$ cat src/rtl/button_pkg.sv
// Shared constants and width helper for the button debounce block.
package button_pkg;

    localparam int TICK_DIV_DEFAULT     = 2097152;
    localparam int STABLE_TICKS_DEFAULT = 3;
    localparam int LONG_TICKS_DEFAULT   = 0;

    // Bits needed to hold 0..n-1; never less than one bit.
    function automatic int cnt_width(input int n);
        return (n <= 2) ? 1 : $clog2(n);
    endfunction

endpackage

$ cat src/rtl/button_debounce_if.sv
// Pin-side inputs and debounced per-channel outputs.
interface button_debounce_if #(
    parameter int N_CH = 4
);
    logic [N_CH-1:0] btn;
    logic [N_CH-1:0] level;
    logic [N_CH-1:0] press;
    logic [N_CH-1:0] release_evt;
    logic [N_CH-1:0] long_press;
    logic            tick;

    modport master (
        output btn,
        input  level, press, release_evt, long_press, tick
    );

    modport slave (
        input  btn,
        output level, press, release_evt, long_press, tick
    );
endinterface

$ cat src/rtl/debounce_channel.sv
// One button: synchroniser, stability counter, hold counter and event pulses.
module debounce_channel
    import button_pkg::*;
#(
    parameter int STABLE_TICKS = STABLE_TICKS_DEFAULT,
    parameter int LONG_TICKS   = LONG_TICKS_DEFAULT,
    parameter int ACTIVE_LOW   = 0
) (
    input  logic clk,
    input  logic rst_n,
    input  logic tick,
    input  logic btn,
    output logic level,
    output logic press,
    output logic release_evt,
    output logic long_press
);
    localparam int   SW   = cnt_width(STABLE_TICKS);
    localparam logic IDLE = 1'(ACTIVE_LOW);

    logic [1:0]    sync;
    logic [SW-1:0] stab_cnt;
    logic          sample;
    logic          accept;

    assign sample = sync[1] ^ IDLE;
    assign accept = tick && (sample != level)
                    && (stab_cnt == SW'(STABLE_TICKS - 1));

    always_ff @(posedge clk or negedge rst_n) begin
        if (!rst_n) begin
            sync <= {2{IDLE}};
        end else begin
            sync <= {sync[0], btn};
        end
    end

    always_ff @(posedge clk or negedge rst_n) begin
        if (!rst_n) begin
            stab_cnt    <= '0;
            level       <= 1'b0;
            press       <= 1'b0;
            release_evt <= 1'b0;
        end else begin
            press       <= 1'b0;
            release_evt <= 1'b0;
            if (tick) begin
                if (sample == level) begin
                    stab_cnt <= '0;
                end else if (accept) begin
                    stab_cnt    <= '0;
                    level       <= sample;
                    press       <= sample;
                    release_evt <= ~sample;
                end else begin
                    stab_cnt <= stab_cnt + 1'b1;
                end
            end
        end
    end

    generate
        if (LONG_TICKS > 0) begin : g_long
            localparam int HW = cnt_width(LONG_TICKS + 1);
            logic [HW-1:0] hold_cnt;
            logic          lp_q;

            // Saturation at LONG_TICKS makes the pulse fire once per press.
            always_ff @(posedge clk or negedge rst_n) begin
                if (!rst_n) begin
                    hold_cnt <= '0;
                    lp_q     <= 1'b0;
                end else begin
                    lp_q <= 1'b0;
                    if (tick) begin
                        if (!level || accept) begin
                            hold_cnt <= '0;
                        end else if (hold_cnt != HW'(LONG_TICKS)) begin
                            hold_cnt <= hold_cnt + 1'b1;
                            lp_q <= (hold_cnt == HW'(LONG_TICKS - 1));
                        end
                    end
                end
            end

            assign long_press = lp_q;
        end else begin : g_no_long
            assign long_press = 1'b0;
        end
    endgenerate

endmodule

$ cat src/rtl/button_debounce.sv
// N-channel debouncer sharing one sample-tick prescaler.
module button_debounce
    import button_pkg::*;
#(
    parameter int N_CH         = 4,
    parameter int TICK_DIV     = TICK_DIV_DEFAULT,
    parameter int STABLE_TICKS = STABLE_TICKS_DEFAULT,
    parameter int LONG_TICKS   = LONG_TICKS_DEFAULT,
    parameter int ACTIVE_LOW   = 0
) (
    input  logic                clk,
    input  logic                rst_n,
    button_debounce_if.slave    bus
);
    localparam int PW = cnt_width(TICK_DIV);

    logic [PW-1:0] cnt;
    logic          tick_q;

    // tick_q is registered one count early so it lines up with the wrap.
    always_ff @(posedge clk or negedge rst_n) begin
        if (!rst_n) begin
            cnt    <= '0;
            tick_q <= 1'b0;
        end else begin
            cnt    <= (cnt == PW'(TICK_DIV - 1)) ? '0 : cnt + 1'b1;
            tick_q <= (cnt == PW'(TICK_DIV - 2));
        end
    end

    assign bus.tick = tick_q;

    generate
        for (genvar g = 0; g < N_CH; g++) begin : g_ch
            debounce_channel #(
                .STABLE_TICKS (STABLE_TICKS),
                .LONG_TICKS   (LONG_TICKS),
                .ACTIVE_LOW   (ACTIVE_LOW)
            ) u_ch (
                .clk         (clk),
                .rst_n       (rst_n),
                .tick        (tick_q),
                .btn         (bus.btn[g]),
                .level       (bus.level[g]),
                .press       (bus.press[g]),
                .release_evt (bus.release_evt[g]),
                .long_press  (bus.long_press[g])
            );
        end
    endgenerate

endmodule

$ cat src/flat_wrapper.sv
// flat-port wrapper written by rule: the top's interface ports become plain ports
module button_debounce_flat import button_pkg::*;
#(
    parameter int N_CH         = 4,
    parameter int TICK_DIV     = TICK_DIV_DEFAULT,
    parameter int STABLE_TICKS = STABLE_TICKS_DEFAULT,
    parameter int LONG_TICKS   = LONG_TICKS_DEFAULT,
    parameter int ACTIVE_LOW   = 0
)
  (clk, rst_n, bus_btn, bus_level, bus_press, bus_release_evt, bus_long_press, bus_tick);
  button_debounce_if #(.N_CH(N_CH)) bus_i ();
  input  logic clk;
  input  logic rst_n;
  input wire logic [$bits(bus_i.btn)-1:0] bus_btn;
  output wire logic [$bits(bus_i.level)-1:0] bus_level;
  output wire logic [$bits(bus_i.press)-1:0] bus_press;
  output wire logic [$bits(bus_i.release_evt)-1:0] bus_release_evt;
  output wire logic [$bits(bus_i.long_press)-1:0] bus_long_press;
  output wire logic [$bits(bus_i.tick)-1:0] bus_tick;
  assign bus_i.btn = bus_btn;
  assign bus_level = bus_i.level;
  assign bus_press = bus_i.press;
  assign bus_release_evt = bus_i.release_evt;
  assign bus_long_press = bus_i.long_press;
  assign bus_tick = bus_i.tick;
  button_debounce #(.N_CH(N_CH), .TICK_DIV(TICK_DIV), .STABLE_TICKS(STABLE_TICKS), .LONG_TICKS(LONG_TICKS), .ACTIVE_LOW(ACTIVE_LOW)) u_core (.clk(clk), .rst_n(rst_n), .bus(bus_i));
endmodule
$ cat config.mk
export PLATFORM = asap7
export DESIGN_NAME = button_debounce_flat
export DESIGN_NICKNAME = d
export VERILOG_FILES = /design/src/rtl/button_pkg.sv /design/src/rtl/button_debounce_if.sv /design/src/rtl/debounce_channel.sv /design/src/rtl/button_debounce.sv /design/src/flat_wrapper.sv
export SDC_FILE = /design/constraint.sdc
export NUM_CORES = 1
export LEC_CHECK = 0
export BUFFER_PORTS_ARGS = -buffer_cell BUFx4_ASAP7_75t_R
export CORE_MARGIN = 2.5
export CORE_UTILIZATION = 60
export CORNER = WC
export DETAILED_ROUTE_END_ITERATION = 10
export PLACE_DENSITY = 0.92
export SKIP_CTS_REPAIR_TIMING = 1
export SLEW_MARGIN = 5
export SYNTH_ARGS = -nofsm -noshare
export SYNTH_HDL_FRONTEND = slang
export SYNTH_SLANG_ARGS = --single-unit
$ cat constraint.sdc
# times in ps, capacitances in fF
create_clock -name clk -period 980 [get_ports clk]
set_input_delay 0 -clock clk [delete_from_list [all_inputs] [get_ports clk]]
set_output_delay 0 -clock clk [all_outputs]
set_load 10 [all_outputs]
## After elaboration in Yosys (flattened, before gate mapping)

Cells that the tools add are included.
Widths: inputs -> output; s select.

- Flip-flop bits (word level): 50
- Input port bits: 6

- Add/subtract/negate cells: 5
- Equal/unequal tests: 14
- Muxes and demuxes: 33
- Bitwise gates (word level): 8
- Reductions and logical operators: 12

Operator list:

| cell | count |
|---|---|
| $eq 21x21->1 const B | 2 |
| $mux 1 | 24 |
| $add 21x1->21 const B | 1 |
| $mux 21 | 1 |
| $mux 2 | 8 |
| $reduce_and 3->1 | 4 |
| $add 2x1->2 const B | 4 |
| $eq 2x2->1 const B | 4 |
| $logic_and 1x1->1 | 8 |
| $not 1->1 | 8 |
| $eq 1x1->1 | 4 |
| $ne 1x1->1 | 4 |

## Logic depth before layout (Yosys ltp)

Gate-level depths: netlist of run 1.

- Depth in word-level cells: 6
- Gate-level depth with buffers: 5
- Depth with buffers taken out: 4

## By module

A second synthesis of run 1 with hierarchy kept.

- Cells, all modules: 187
- Area, all modules: 31.362 um2

By module, submodules not included:

| module | times used | cells an instance | area an instance (um2) |
|---|---|---|---|
| debounce_channel | 4 | 28 | 4.243 |
| button_debounce | 1 | 75 | 14.390 |

## Least setup slack after synthesis of run 1

Ideal clock, no wire load.

- Kind: reg2reg
- Start: register u_core.cnt[0]
- End: register u_core.cnt[13]
- Arrival time: 371.0 ps
- Required time: 945.7 ps
- Path slack: 574.7 ps
- Stages on the path, launching flop included: 5
- Cell sequence: DFFASRHQNx1 > OR4x1 > OR3x1 > OR3x1 > XOR2x2

- Word-level cells in the longest chain between the ends: 2
- Elaborated cells on any way between the ends: 3
- Classes of those cells: add/sub: 1; eq/ne: 1; mux: 1

RTL lines:

| element | line | text |
|---|---|---|
| start, declared | button_debounce.sv:17 | `logic [PW-1:0] cnt;` |
| start signal, assigned | button_debounce.sv:26 | `cnt <= (cnt == PW'(TICK_DIV - 1)) ? '0 : cnt + 1'b1;` |
| $add 21x1->21 or $eq 21x21->1 (tied branches) | button_debounce.sv:26 |  |
| $mux 21 * | button_debounce.sv:26 |  |

Mark *: on every way between the ends. The rest lies on a longest branch, timed or not.
A chain may end at the register's enable or synchronous reset.

## Worst setup path in the final report of run 1

Ends and elaborated chain as after synthesis.

==> summary.txt, run 1 <==
Outcome
  – Status: finished, final reports clean

Clock tree
  – TritonCTS clock tree: done
  – Clock root cell: BUFx2
  – Clk sinks: 50
  – CTS clk-pin slew, worst paths: 66 ps
  – CTS Buf Count: 5
  – Clock Path Buffers: 2
  – Clock latency on the worst-skew pair: 83 ps
  – H-tree depth: 2

Detailed routing
  – Wl on M2: 163 µm
  – Drt total wl: 460 µm
  – M3 Routed Length: 248 µm
  – DR WL/cell: 1.46 µm
  – DRC: 0
  – Top sig layer: M5
  – First drt pass iteration count: 2
  – Via-to-Cell Ratio: 5.63
  – Routed vias: 1769
  – ANT nets after route: 0
  – DRT iter0 DRCs: 47
  – M4 wire len: 31 µm

Critical path
  – Crit-path cells: OR4x1 > OR3x1 > OR3x1 > XOR2x2
  – WS Path Type: flop to flop
  – Crit-path slowest cell: DFFASRHQNx1
  – Worst path depth: 4
  – Critical Path End Type: flop
  – Critical Path RT: 1038 ps
  – CP max stage delay: 134 ps
  – CP bufs+invs: 0
  – Worst path most repeated cell: OR3x1
  – Cell family with the largest share of critical-path delay: simple AND/OR/NAND/NOR gates
  – Startpoint Class: flop
  – R2R cell count: 4
  – Worst EP arrival: 491 ps
  – Crit-path max FO: 6

Floorplan
  – Number of core rows: 25
  – Die Y: 12.2 µm
  – IO Pins: 23
  – Initial Util: 65.0%
  – Die Wd: 12.2 µm
  – CORE AREA: 48.1 µm²
  – Die ar.: 149 µm²

Synthesis
  – Gate Count Post-Synth: 186
  – Async SR Flop Fraction: 100%
  – Synth cell count leaders: DFFASRHQNx1, INVx1, BUFx2, OR4x1, XOR2x2
  – Cell Area, Synth: 31.3 µm²
  – Sequential share of the synthesized area: 60.6%
  – Top_reg_cell synth: DFFASRHQNx1
  – Synth Register Bits: 50
  – Count of unique library cells instantiated by Yosys: 21
  – Yosys synthesis warning count: 1
  – Post-synth top area share: 60.6%
  – Most numerous cell in the Yosys netlist: DFFASRHQNx1
  – Top cell type by total area after synthesis: DFFASRHQNx1
  – Area contributors post-synth: DFFASRHQNx1, XOR2x2, BUFx2
  – Avg Inst Size Synth: 0.168 µm²

Final layout
  – Synthesis-to-layout area growth: 20.8%
  – Antenna cells: 0
  – Fin util: 78.5%
  – Share of cells above drive strength 1: 27.7%
  – Filler Cell Count: 197
  – Final #Nets: 269
  – FF+latch area: 19.0 µm²
  – Multi-input logic area: 9.49 µm²

Power
  – P_sw: 17.9 µW
  – Sequential power share: 48.5%
  – Gate power share: 8.5%
  – Max VDD drop: 558 µV
  – Internal: 41.2 µW
  – Sw Share: 30.1%
  – Lkg Pwr: 0.385 µW
  – Clock network power share: 43.0%
  – Pwr dens: 1570 mW/mm²

STA
  – Tightest Pin Transition: 183 ps
  – Tmin final: 433 ps
  – Final hold vios: 0
  – Max Slew Vio Count: 0
  – F_max: 2310 MHz
  – Setup Skew: 9.14 ps
  – Final setup viols: 0
  – Setup_tns: 0 ps
  – Final period utilization: 44.2%
  – Max-slew headroom: 42.8%
  – Unrepaired setup endpoints after global routing: no

Placement
  – Detail Placement HPWL: 339 µm
  – Final Wtd Congestion: 0.538
  – IO buf count: 18

GRT
  – First-pass GRT wire length: 741 µm
  – Overflow after GRT: 0
  – Vias in the first global route: 1619
  – Pin count of the biggest net entering global routing: 51
  – Total GRT Usage: 3.73%

Flow run
  – MaxCap Viol Count: 0

Hold path
  – Worst hold path type: input pin to asynchronous set/reset pin
[registers in the layout, summed over array words and instances (netlist names)]
signal,flops
u_core.cnt,21
u_core.g_ch.u_ch.stab_cnt,8
u_core.g_ch.u_ch.sync,8
u_core.g_ch.u_ch.level,4
u_core.g_ch.u_ch.press,4
u_core.g_ch.u_ch.release_evt,4
u_core.bus.tick,1
[stage by stage]
stage	power [µW]	hold WS, ps	std cells	worst slack (ps)	cell area [µm²]
2_1_floorplan	32.5	-28.2	238	575	33.5
3_3_place_gp	33.6	18.5	286	566	35.4
3_5_place_dp	33.6	18.7	286	558	35.4
4_1_cts	58.2	-85.5	294	544	36.2
5_1_grt	61.1	11.4	314	535	37.8
6_report	59.5	12.2	314	547	37.8
[cell type report]
type	count	area share, %
flip-flops and latches	50	50.2
multi-input cells	85	25.1
repair buffers	38	8.99
tie cells	54	6.25
well taps	50	3.86
inverters	29	3.40
clock buffers	7	2.04
clock inverters	1	0.193
[power by group through the flow]
| stage | logic (µW) | clock network (µW) | registers (µW) |
|---|---|---|---|
| after detailed placement | 3.81 | 0 | 29.8 |
| final | 5.08 | 25.6 | 28.8 |
| after global placement | 3.78 | 0 | 29.8 |
| after floorplan | 2.72 | 0 | 29.8 |
| after global routing | 5.42 | 26.8 | 28.9 |
| after CTS | 3.81 | 25.5 | 28.8 |
[placed cells by master (no fill, tap or decap), drive strengths merged, types with 3 or more instances in the layout]
| cell type | synthesis | routed |
|---|---|---|
| AOI21 | 6 | 6 |
| OR4 | 14 | 14 |
| AND2 | 3 | 3 |
| AND3 | 4 | 4 |
| BUF | 20 | 45 |
| TIELO | 1 | 4 |
| XOR2 | 13 | 13 |
| OR2 | 4 | 4 |
| OR3 | 11 | 11 |
| DFFASRHQN | 50 | 50 |
| NOR2 | 7 | 7 |
| INV | 29 | 30 |
| AO21 | 4 | 4 |
| XNOR2 | 5 | 5 |
| TIEHI | 1 | 50 |
| OAI21 | 7 | 7 |
[layer usage]
layer | global-route usage, % | vias to the layer above
M7 | 0 | -
M6 | 0 | 0
M5 | 1.22 | 0
M4 | 1.06 | 20
M3 | 8.05 | 72
M2 | 7.65 | 994
M1 | - | 683
[final timing paths]
| check | end | slack [ps] | startpoint |
|---|---|---|---|
| worst min register to register | u_core.g_ch[0].u_ch.sync[1] | 57 | u_core.g_ch[0].u_ch.sync[0] |
| worst max register to register | u_core.cnt[13] | 547 | u_core.cnt[0] |
| min in group clk | u_core.g_ch[2].u_ch.sync[0] | 22 | bus_btn[2] |
| worst max-delay path | u_core.cnt[13] | 547 | u_core.cnt[0] |
| worst min-delay path | u_core.g_ch[0].u_ch.level | 12 | rst_n |
| max in group asynchronous | u_core.cnt[8] | 922 | rst_n |
[cells by family after synthesis]
family	after synthesis	share of synthesized area, %
DFF	50	60.6
other	2	0.280
buffers and inverters	49	8.76
xor gates and xnor gates	18	9.23
and+or+nand+nor	49	14.8
AOI/OAI and AO/OA	18	6.29
[worst register-to-register path, stage by stage (launching register included)]
cell and delay, ps:
DFFASRHQNx1 134, OR4x1 93, OR3x1 76, OR3x1 55, XOR2x2 51
Note: power is estimated with default switching activity, not from simulation.
==> inputs of run 2 (changes only) <==
ABC_AREA = 1   (was default)
CORE_UTILIZATION = 54   (was 60)
PLACE_DENSITY = 0.88   (was 0.92)
clock period = 355 ps   (was 980 ps; I/O delays follow)
==> summary.txt, run 2 <==
Outcome
  – Status: finished, final reports clean

Critical path
  – Critical Path End Type: flop
  – Setup crit start: u_core.cnt[1]
  – Startpoint Class: flop
  – Critical Path RT: 414 ps
  – Crit-path max FO: 6
  – Start of the worst register-to-register path: u_core.cnt[1]
  – Capture point of the worst reg-to-reg path: u_core.cnt[12]
  – R2R cell count: 6
  – WS Path Type: flop to flop
  – Worst EP arrival: 399 ps
  – Worst R2R Setup Slack: 15 ps
  – Worst setup endpoint: u_core.cnt[12]

Final layout
  – Biggest register: u_core.cnt
  – FF+latch area: 19.0 µm²
  – Share of cells above drive strength 1: 29.4%
  – Max FFs per register: 21
  – Filler Cell Count: 302
  – Synthesis-to-layout area growth: 21.9%
  – Final #Nets: 321
  – Top flop regs: u_core.cnt: 21 flops, u_core.g_ch.u_ch.stab_cnt: 8 flops, u_core.g_ch.u_ch.sync: 8 flops
  – Multi-input logic area: 13.7 µm²
  – Antenna cells: 0
  – Commonest non-fill, non-tap cells in the layout: DFFASRHQNx1, TIEHIx1, INVx1, BUFx2, NOR2x1
  – Fin util: 69.1%

STA
  – Max Slew Vio Count: 0
  – Setup_tns: 0 ps
  – Tmin final: 340 ps
  – Setup Skew: 10.6 ps
  – Final setup viols: 0
  – Max-slew headroom: 70.3%
  – Final period utilization: 95.9%
  – Tightest Pin Transition: 94.9 ps
  – Final hold vios: 0
  – F_max: 2940 MHz

GRT
  – Overflow after GRT: 0
  – First-pass GRT wire length: 877 µm
  – Vias in the first global route: 1854
  – Pin count of the biggest net entering global routing: 51
  – M2 Use GR: 8.30%
  – Total GRT Usage: 3.79%
  – GR Util M3: 7.49%
  – Gr busiest metal: M2
  – GR Layer Usage M4: 1.22%

Synthesis
  – Most numerous cell in the Yosys netlist: DFFASRHQNx1
  – Sequential share of the synthesized area: 52.7%
  – Top_reg_cell synth: DFFASRHQNx1
  – Yosys synthesis warning count: 1
  – Async SR Flop Fraction: 100%
  – Synth Register Bits: 50
  – Synth cell count leaders: DFFASRHQNx1, INVx1, NOR2x1, BUFx2, NAND2x1
  – Count of unique library cells instantiated by Yosys: 28
  – Top cell type by total area after synthesis: DFFASRHQNx1
  – Post-synth top area share: 52.7%
  – Area contributors post-synth: DFFASRHQNx1, NOR2x1, INVx1
  – Gate Count Post-Synth: 222
  – Cell Area, Synth: 35.9 µm²
  – Avg Inst Size Synth: 0.162 µm²

Hold path
  – Worst hold path type: input pin to asynchronous set/reset pin

Detailed routing
  – Via-to-Cell Ratio: 5.41
  – Wl on M2: 203 µm
  – ANT nets after route: 0
  – M4 wire len: 32 µm
  – M3 Routed Length: 280 µm
  – Drt total wl: 533 µm
  – DRT iter0 DRCs: 49
  – DRC: 0
  – DR WL/cell: 1.43 µm
  – First drt pass iteration count: 4
  – Routed vias: 2025

Clock tree
  – H-tree depth: 2
  – Clock Path Buffers: 2
  – Clock latency on the worst-skew pair: 88 ps
  – CTS Buf Count: 5
  – CTS clk-pin slew, worst paths: 74 ps
  – Clk sinks: 50
  – TritonCTS clock tree: done
  – Clock root cell: BUFx2

Placement
  – Detail Placement HPWL: 408 µm
  – IO buf count: 18
  – Final Wtd Congestion: 0.567

Power
  – Max VDD drop: 1120 µV
  – Sw Share: 33.0%
  – P_sw: 52.6 µW
  – Clock network power share: 41.5%
  – Pwr dens: 3640 mW/mm²
  – Internal: 106 µW
  – Lkg Pwr: 0.441 µW
  – Sequential power share: 49.9%
  – Gate power share: 8.6%

Floorplan
  – Die ar.: 173 µm²
  – Initial Util: 56.7%
  – IO Pins: 23
  – Die Wd: 13.2 µm
  – Die Y: 13.2 µm
  – Number of core rows: 29
  – CORE AREA: 63.4 µm²

Flow run
  – MaxCap Viol Count: 0
run 2: cell count changes in the layout (fill, tap and decap cells not counted), moves of 6 or more:
cell / before / now
NAND2x1: 0 / 14
NOR3x1: 0 / 7
BUFx2: 24 / 38
OAI21x1: 7 / 1
OR4x1: 14 / 0
OR3x1: 11 / 4
XOR2x2: 13 / 6
NOR2x1: 7 / 26
NOR2x2: 0 / 7
INVx1: 28 / 40
run 2: area by class of cell:
type | count | share of cell area [%]
Clock inverter | 2 | 0.432
Sequential cell | 50 | 43.2
Clock buffer | 6 | 1.30
Tie cell | 54 | 5.39
Inverter | 42 | 4.39
Tap cell | 58 | 3.86
Multi-Input combinational cell | 110 | 31.3
Timing Repair Buffer | 52 | 10.1
run 2: cell families after synthesis:
logic type	after synthesis	share of synthesized area, %
flip-flops	50	52.7
XOR/XNOR	16	7.26
buffers and inverters	60	9.01
AO/OA/AOI/OAI	20	6.90
AND/OR/NAND/NOR	74	23.9
other	2	0.243
run 2: worst min-delay path by stage:
stage                     from                     endpoint  cells past startpoint
CTS                 bus_btn[3]  u_core.g_ch[3].u_ch.sync[0]                      1
finish                   rst_n    u_core.g_ch[1].u_ch.press                      5
detailed placement  bus_btn[3]  u_core.g_ch[3].u_ch.sync[0]                      1
floorplan                rst_n              u_core.bus.tick                      0
global route             rst_n    u_core.g_ch[2].u_ch.level                      5
global placement    bus_btn[3]  u_core.g_ch[3].u_ch.sync[0]                      1
run 2: critical path, stage by stage (launching register included):
cell	delay, ps
DFFASRHQNx1	126
NOR2x2	35
NAND2x2	34
NOR2x2	45
INVx5	22
NOR2x2	18
XOR2x1	31
run 2: routing by layer:
layer | part of all wire, % | up-vias
M1 | - | 792
M6 | 0 | 0
M7 | 0 | -
M5 | 3.2 | 0
M4 | 6.0 | 17
M3 | 53 | 78
M2 | 38 | 1138
run 2: power by group through the flow:
stage	sequential, µW	clock, µW	combinational [µW]
2_1_floorplan	82.1	0	7.30
3_3_place_gp	82.1	0	10.3
3_5_place_dp	82.2	0	10.4
4_1_cts	79.5	67.6	10.4
5_1_grt	79.6	71.7	14.8
6_report	79.5	66.2	13.7
run 2: through the flow:
step	cells	cell area [µm²]	total power (µW)	hold slack, ps	setup WS [ps]
after floorplan	274	38.2	89.4	-28.2	27.6
after CTS	346	41.6	158	-93.2	-0.410
after global routing	374	43.8	166	2.54	-1.62
after global placement	338	40.9	92.4	18.6	27.4
final	374	43.8	159	7.87	14.7
after detailed placement	338	40.9	92.5	18.6	17.1
==> inputs of run 3 (changes only) <==
CELL_PAD_IN_SITES_DETAIL_PLACEMENT = 1   (was default)
CELL_PAD_IN_SITES_GLOBAL_PLACEMENT = 2   (was default)
CORE_ASPECT_RATIO = 1.2   (was default)
CORE_UTILIZATION = 38   (was 54)
PLACE_DENSITY = 0.87   (was 0.88)
==> summary.txt, run 3 (synthesis results as in run 2) <==
STA
  – F_max: 2920 MHz
  – Max-slew headroom: 63.4%
  – Unrepaired setup endpoints after global routing: no
  – Final hold vios: 0
  – Final period utilization: 96.5%
  – Max Slew Vio Count: 0
  – Tmin final: 343 ps
  – Setup_tns: 0 ps
  – Final setup viols: 0
  – Setup Skew: 9.09 ps
  – Tightest Pin Transition: 117 ps

Power
  – Sequential power share: 53.1%
  – Gate power share: 9.2%
  – P_sw: 50.8 µW
  – Lkg Pwr: 0.434 µW
  – Internal: 98.5 µW
  – Max VDD drop: 1550 µV
  – Pwr dens: 3400 mW/mm²
  – Sw Share: 33.9%
  – Clock network power share: 37.7%

Detailed routing
  – DRC: 0
  – Drt total wl: 551 µm
  – Routed vias: 1990
  – ANT nets after route: 0
  – Via-to-Cell Ratio: 5.09
  – DRT iter0 DRCs: 9
  – DR WL/cell: 1.41 µm
  – First drt pass iteration count: 2

Placement
  – Final Wtd Congestion: 0.501
  – Placed cell area: 41.7 µm²
  – IO buf count: 18
  – Detail Placement HPWL: 425 µm

Final layout
  – Biggest register: u_core.cnt
  – Antenna cells: 0
  – Final Cell Area: 44.1 µm²
  – Synthesis-to-layout area growth: 22.6%
  – Commonest non-fill, non-tap cells in the layout: DFFASRHQNx1, TIEHIx1, INVx1, BUFx2, NOR2x1
  – Final #Nets: 320
  – Max FFs per register: 21
  – Share of cells above drive strength 1: 28.9%
  – Top flop regs: u_core.cnt: 21 flops, u_core.g_ch.u_ch.stab_cnt: 8 flops, u_core.g_ch.u_ch.sync: 8 flops

Critical path
  – R2R cell count: 5
  – Critical Path End Type: flop
  – Worst EP arrival: 400 ps
  – Startpoint Class: flop
  – Critical Path RT: 412 ps
  – Capture point of the worst reg-to-reg path: u_core.cnt[16]
  – Crit-path max FO: 6
  – Worst R2R Setup Slack: 12 ps
  – Start of the worst register-to-register path: u_core.cnt[4]
  – WS Path Type: flop to flop

Floorplan
  – CORE AREA: 90.3 µm²
  – Die Y: 15.7 µm
  – Die ar.: 217 µm²
  – Die Wd: 13.9 µm
  – Number of core rows: 38
  – Initial Util: 39.8%
  – IO Pins: 23

GRT
  – First-pass GRT wire length: 903 µm
  – Overflow after GRT: 0
  – Vias in the first global route: 1905
  – Total GRT Usage: 3.12%
  – Pin count of the biggest net entering global routing: 51

Clock tree
  – Clk sinks: 50
  – H-tree depth: 2
  – Clock Path Buffers: 2
  – CTS Buf Count: 5
  – TritonCTS clock tree: done
  – Clock latency on the worst-skew pair: 84 ps
  – CTS clk-pin slew, worst paths: 67 ps
  – Clock root cell: BUFx2

Hold path
  – Worst hold path type: input pin to asynchronous set/reset pin

Flow run
  – MaxCap Viol Count: 0

Outcome
  – Status: finished, final reports clean
-- run 3: cell count changes in the layout (fill, tap and decap cells not counted) --
cell    change
NOR2x1      +1
INVx6       -1
INVx4       +1
BUFx10      -1
NOR2x2      -1
-- run 3: area by class of cell --
cell class	instances	area, µm²
Inverter	42	1.92
Timing Repair Buffer	51	4.34
Tie cell	54	2.36
Multi-Input combinational cell	110	13.7
Tap cell	76	2.22
Fill cell	582	46.2
Clock inverter	2	0.160
Sequential cell	50	19.0
Clock buffer	6	0.437
-- run 3: how the worst max path moves through the flow --
stage | from | endpoint | slack [ps] | depth (start not counted)
2_1_floorplan | u_core.cnt[8] | u_core.cnt[18] | 28 | 5
3_3_place_gp | u_core.cnt[1] | u_core.cnt[11] | 23 | 4
3_5_place_dp | u_core.cnt[1] | u_core.cnt[16] | 19 | 5
4_1_cts | u_core.cnt[1] | u_core.cnt[11] | 8 | 4
5_1_grt | u_core.cnt[9] | u_core.cnt[17] | 1 | 6
6_report | u_core.cnt[4] | u_core.cnt[16] | 12 | 5
-- run 3: layer usage --
layer / vias up / track usage [%] / wire (µm)
M6: 0 / 0 / 0
M3: 48 / 6.33 / 287
M1: 792 / - / -
M2: 1138 / 6.74 / 227
M7: - / 0 / 0
M5: 0 / 1.06 / 12
M4: 12 / 1.05 / 23
-- run 3: power groups by stage --
stage | sequential, µW | combinational, µW | clock, µW
floorplan | 82.1 | 7.30 | 0
global placement | 82.2 | 10.4 | 0
detailed placement | 82.2 | 10.4 | 0
CTS | 79.5 | 10.4 | 58.6
global route | 79.6 | 14.8 | 62.8
finish | 79.5 | 13.8 | 56.5
-- run 3: critical path, stage by stage, from the launching register on --
cell,delay [ps]
DFFASRHQNx1,122
NOR2x1,48
NAND2x2,30
NOR2x2,43
AND2x4,41
XNOR2x1,31
-- run 3: metrics by stage --
stage / setup slack [ps] / total power (µW) / hold WS (ps) / instances / utilization, %
detailed placement: 18.9 / 92.6 / 18.6 / 360 / 46.2
floorplan: 27.6 / 89.4 / -28.2 / 274 / -
finish: 12.5 / 150 / 9.26 / 391 / 48.8
global route: 1.05 / 157 / 7.35 / 391 / 48.8
CTS: 7.92 / 149 / -91.6 / 368 / 46.8
global placement: 23.2 / 92.6 / 18.6 / 360 / 46.2
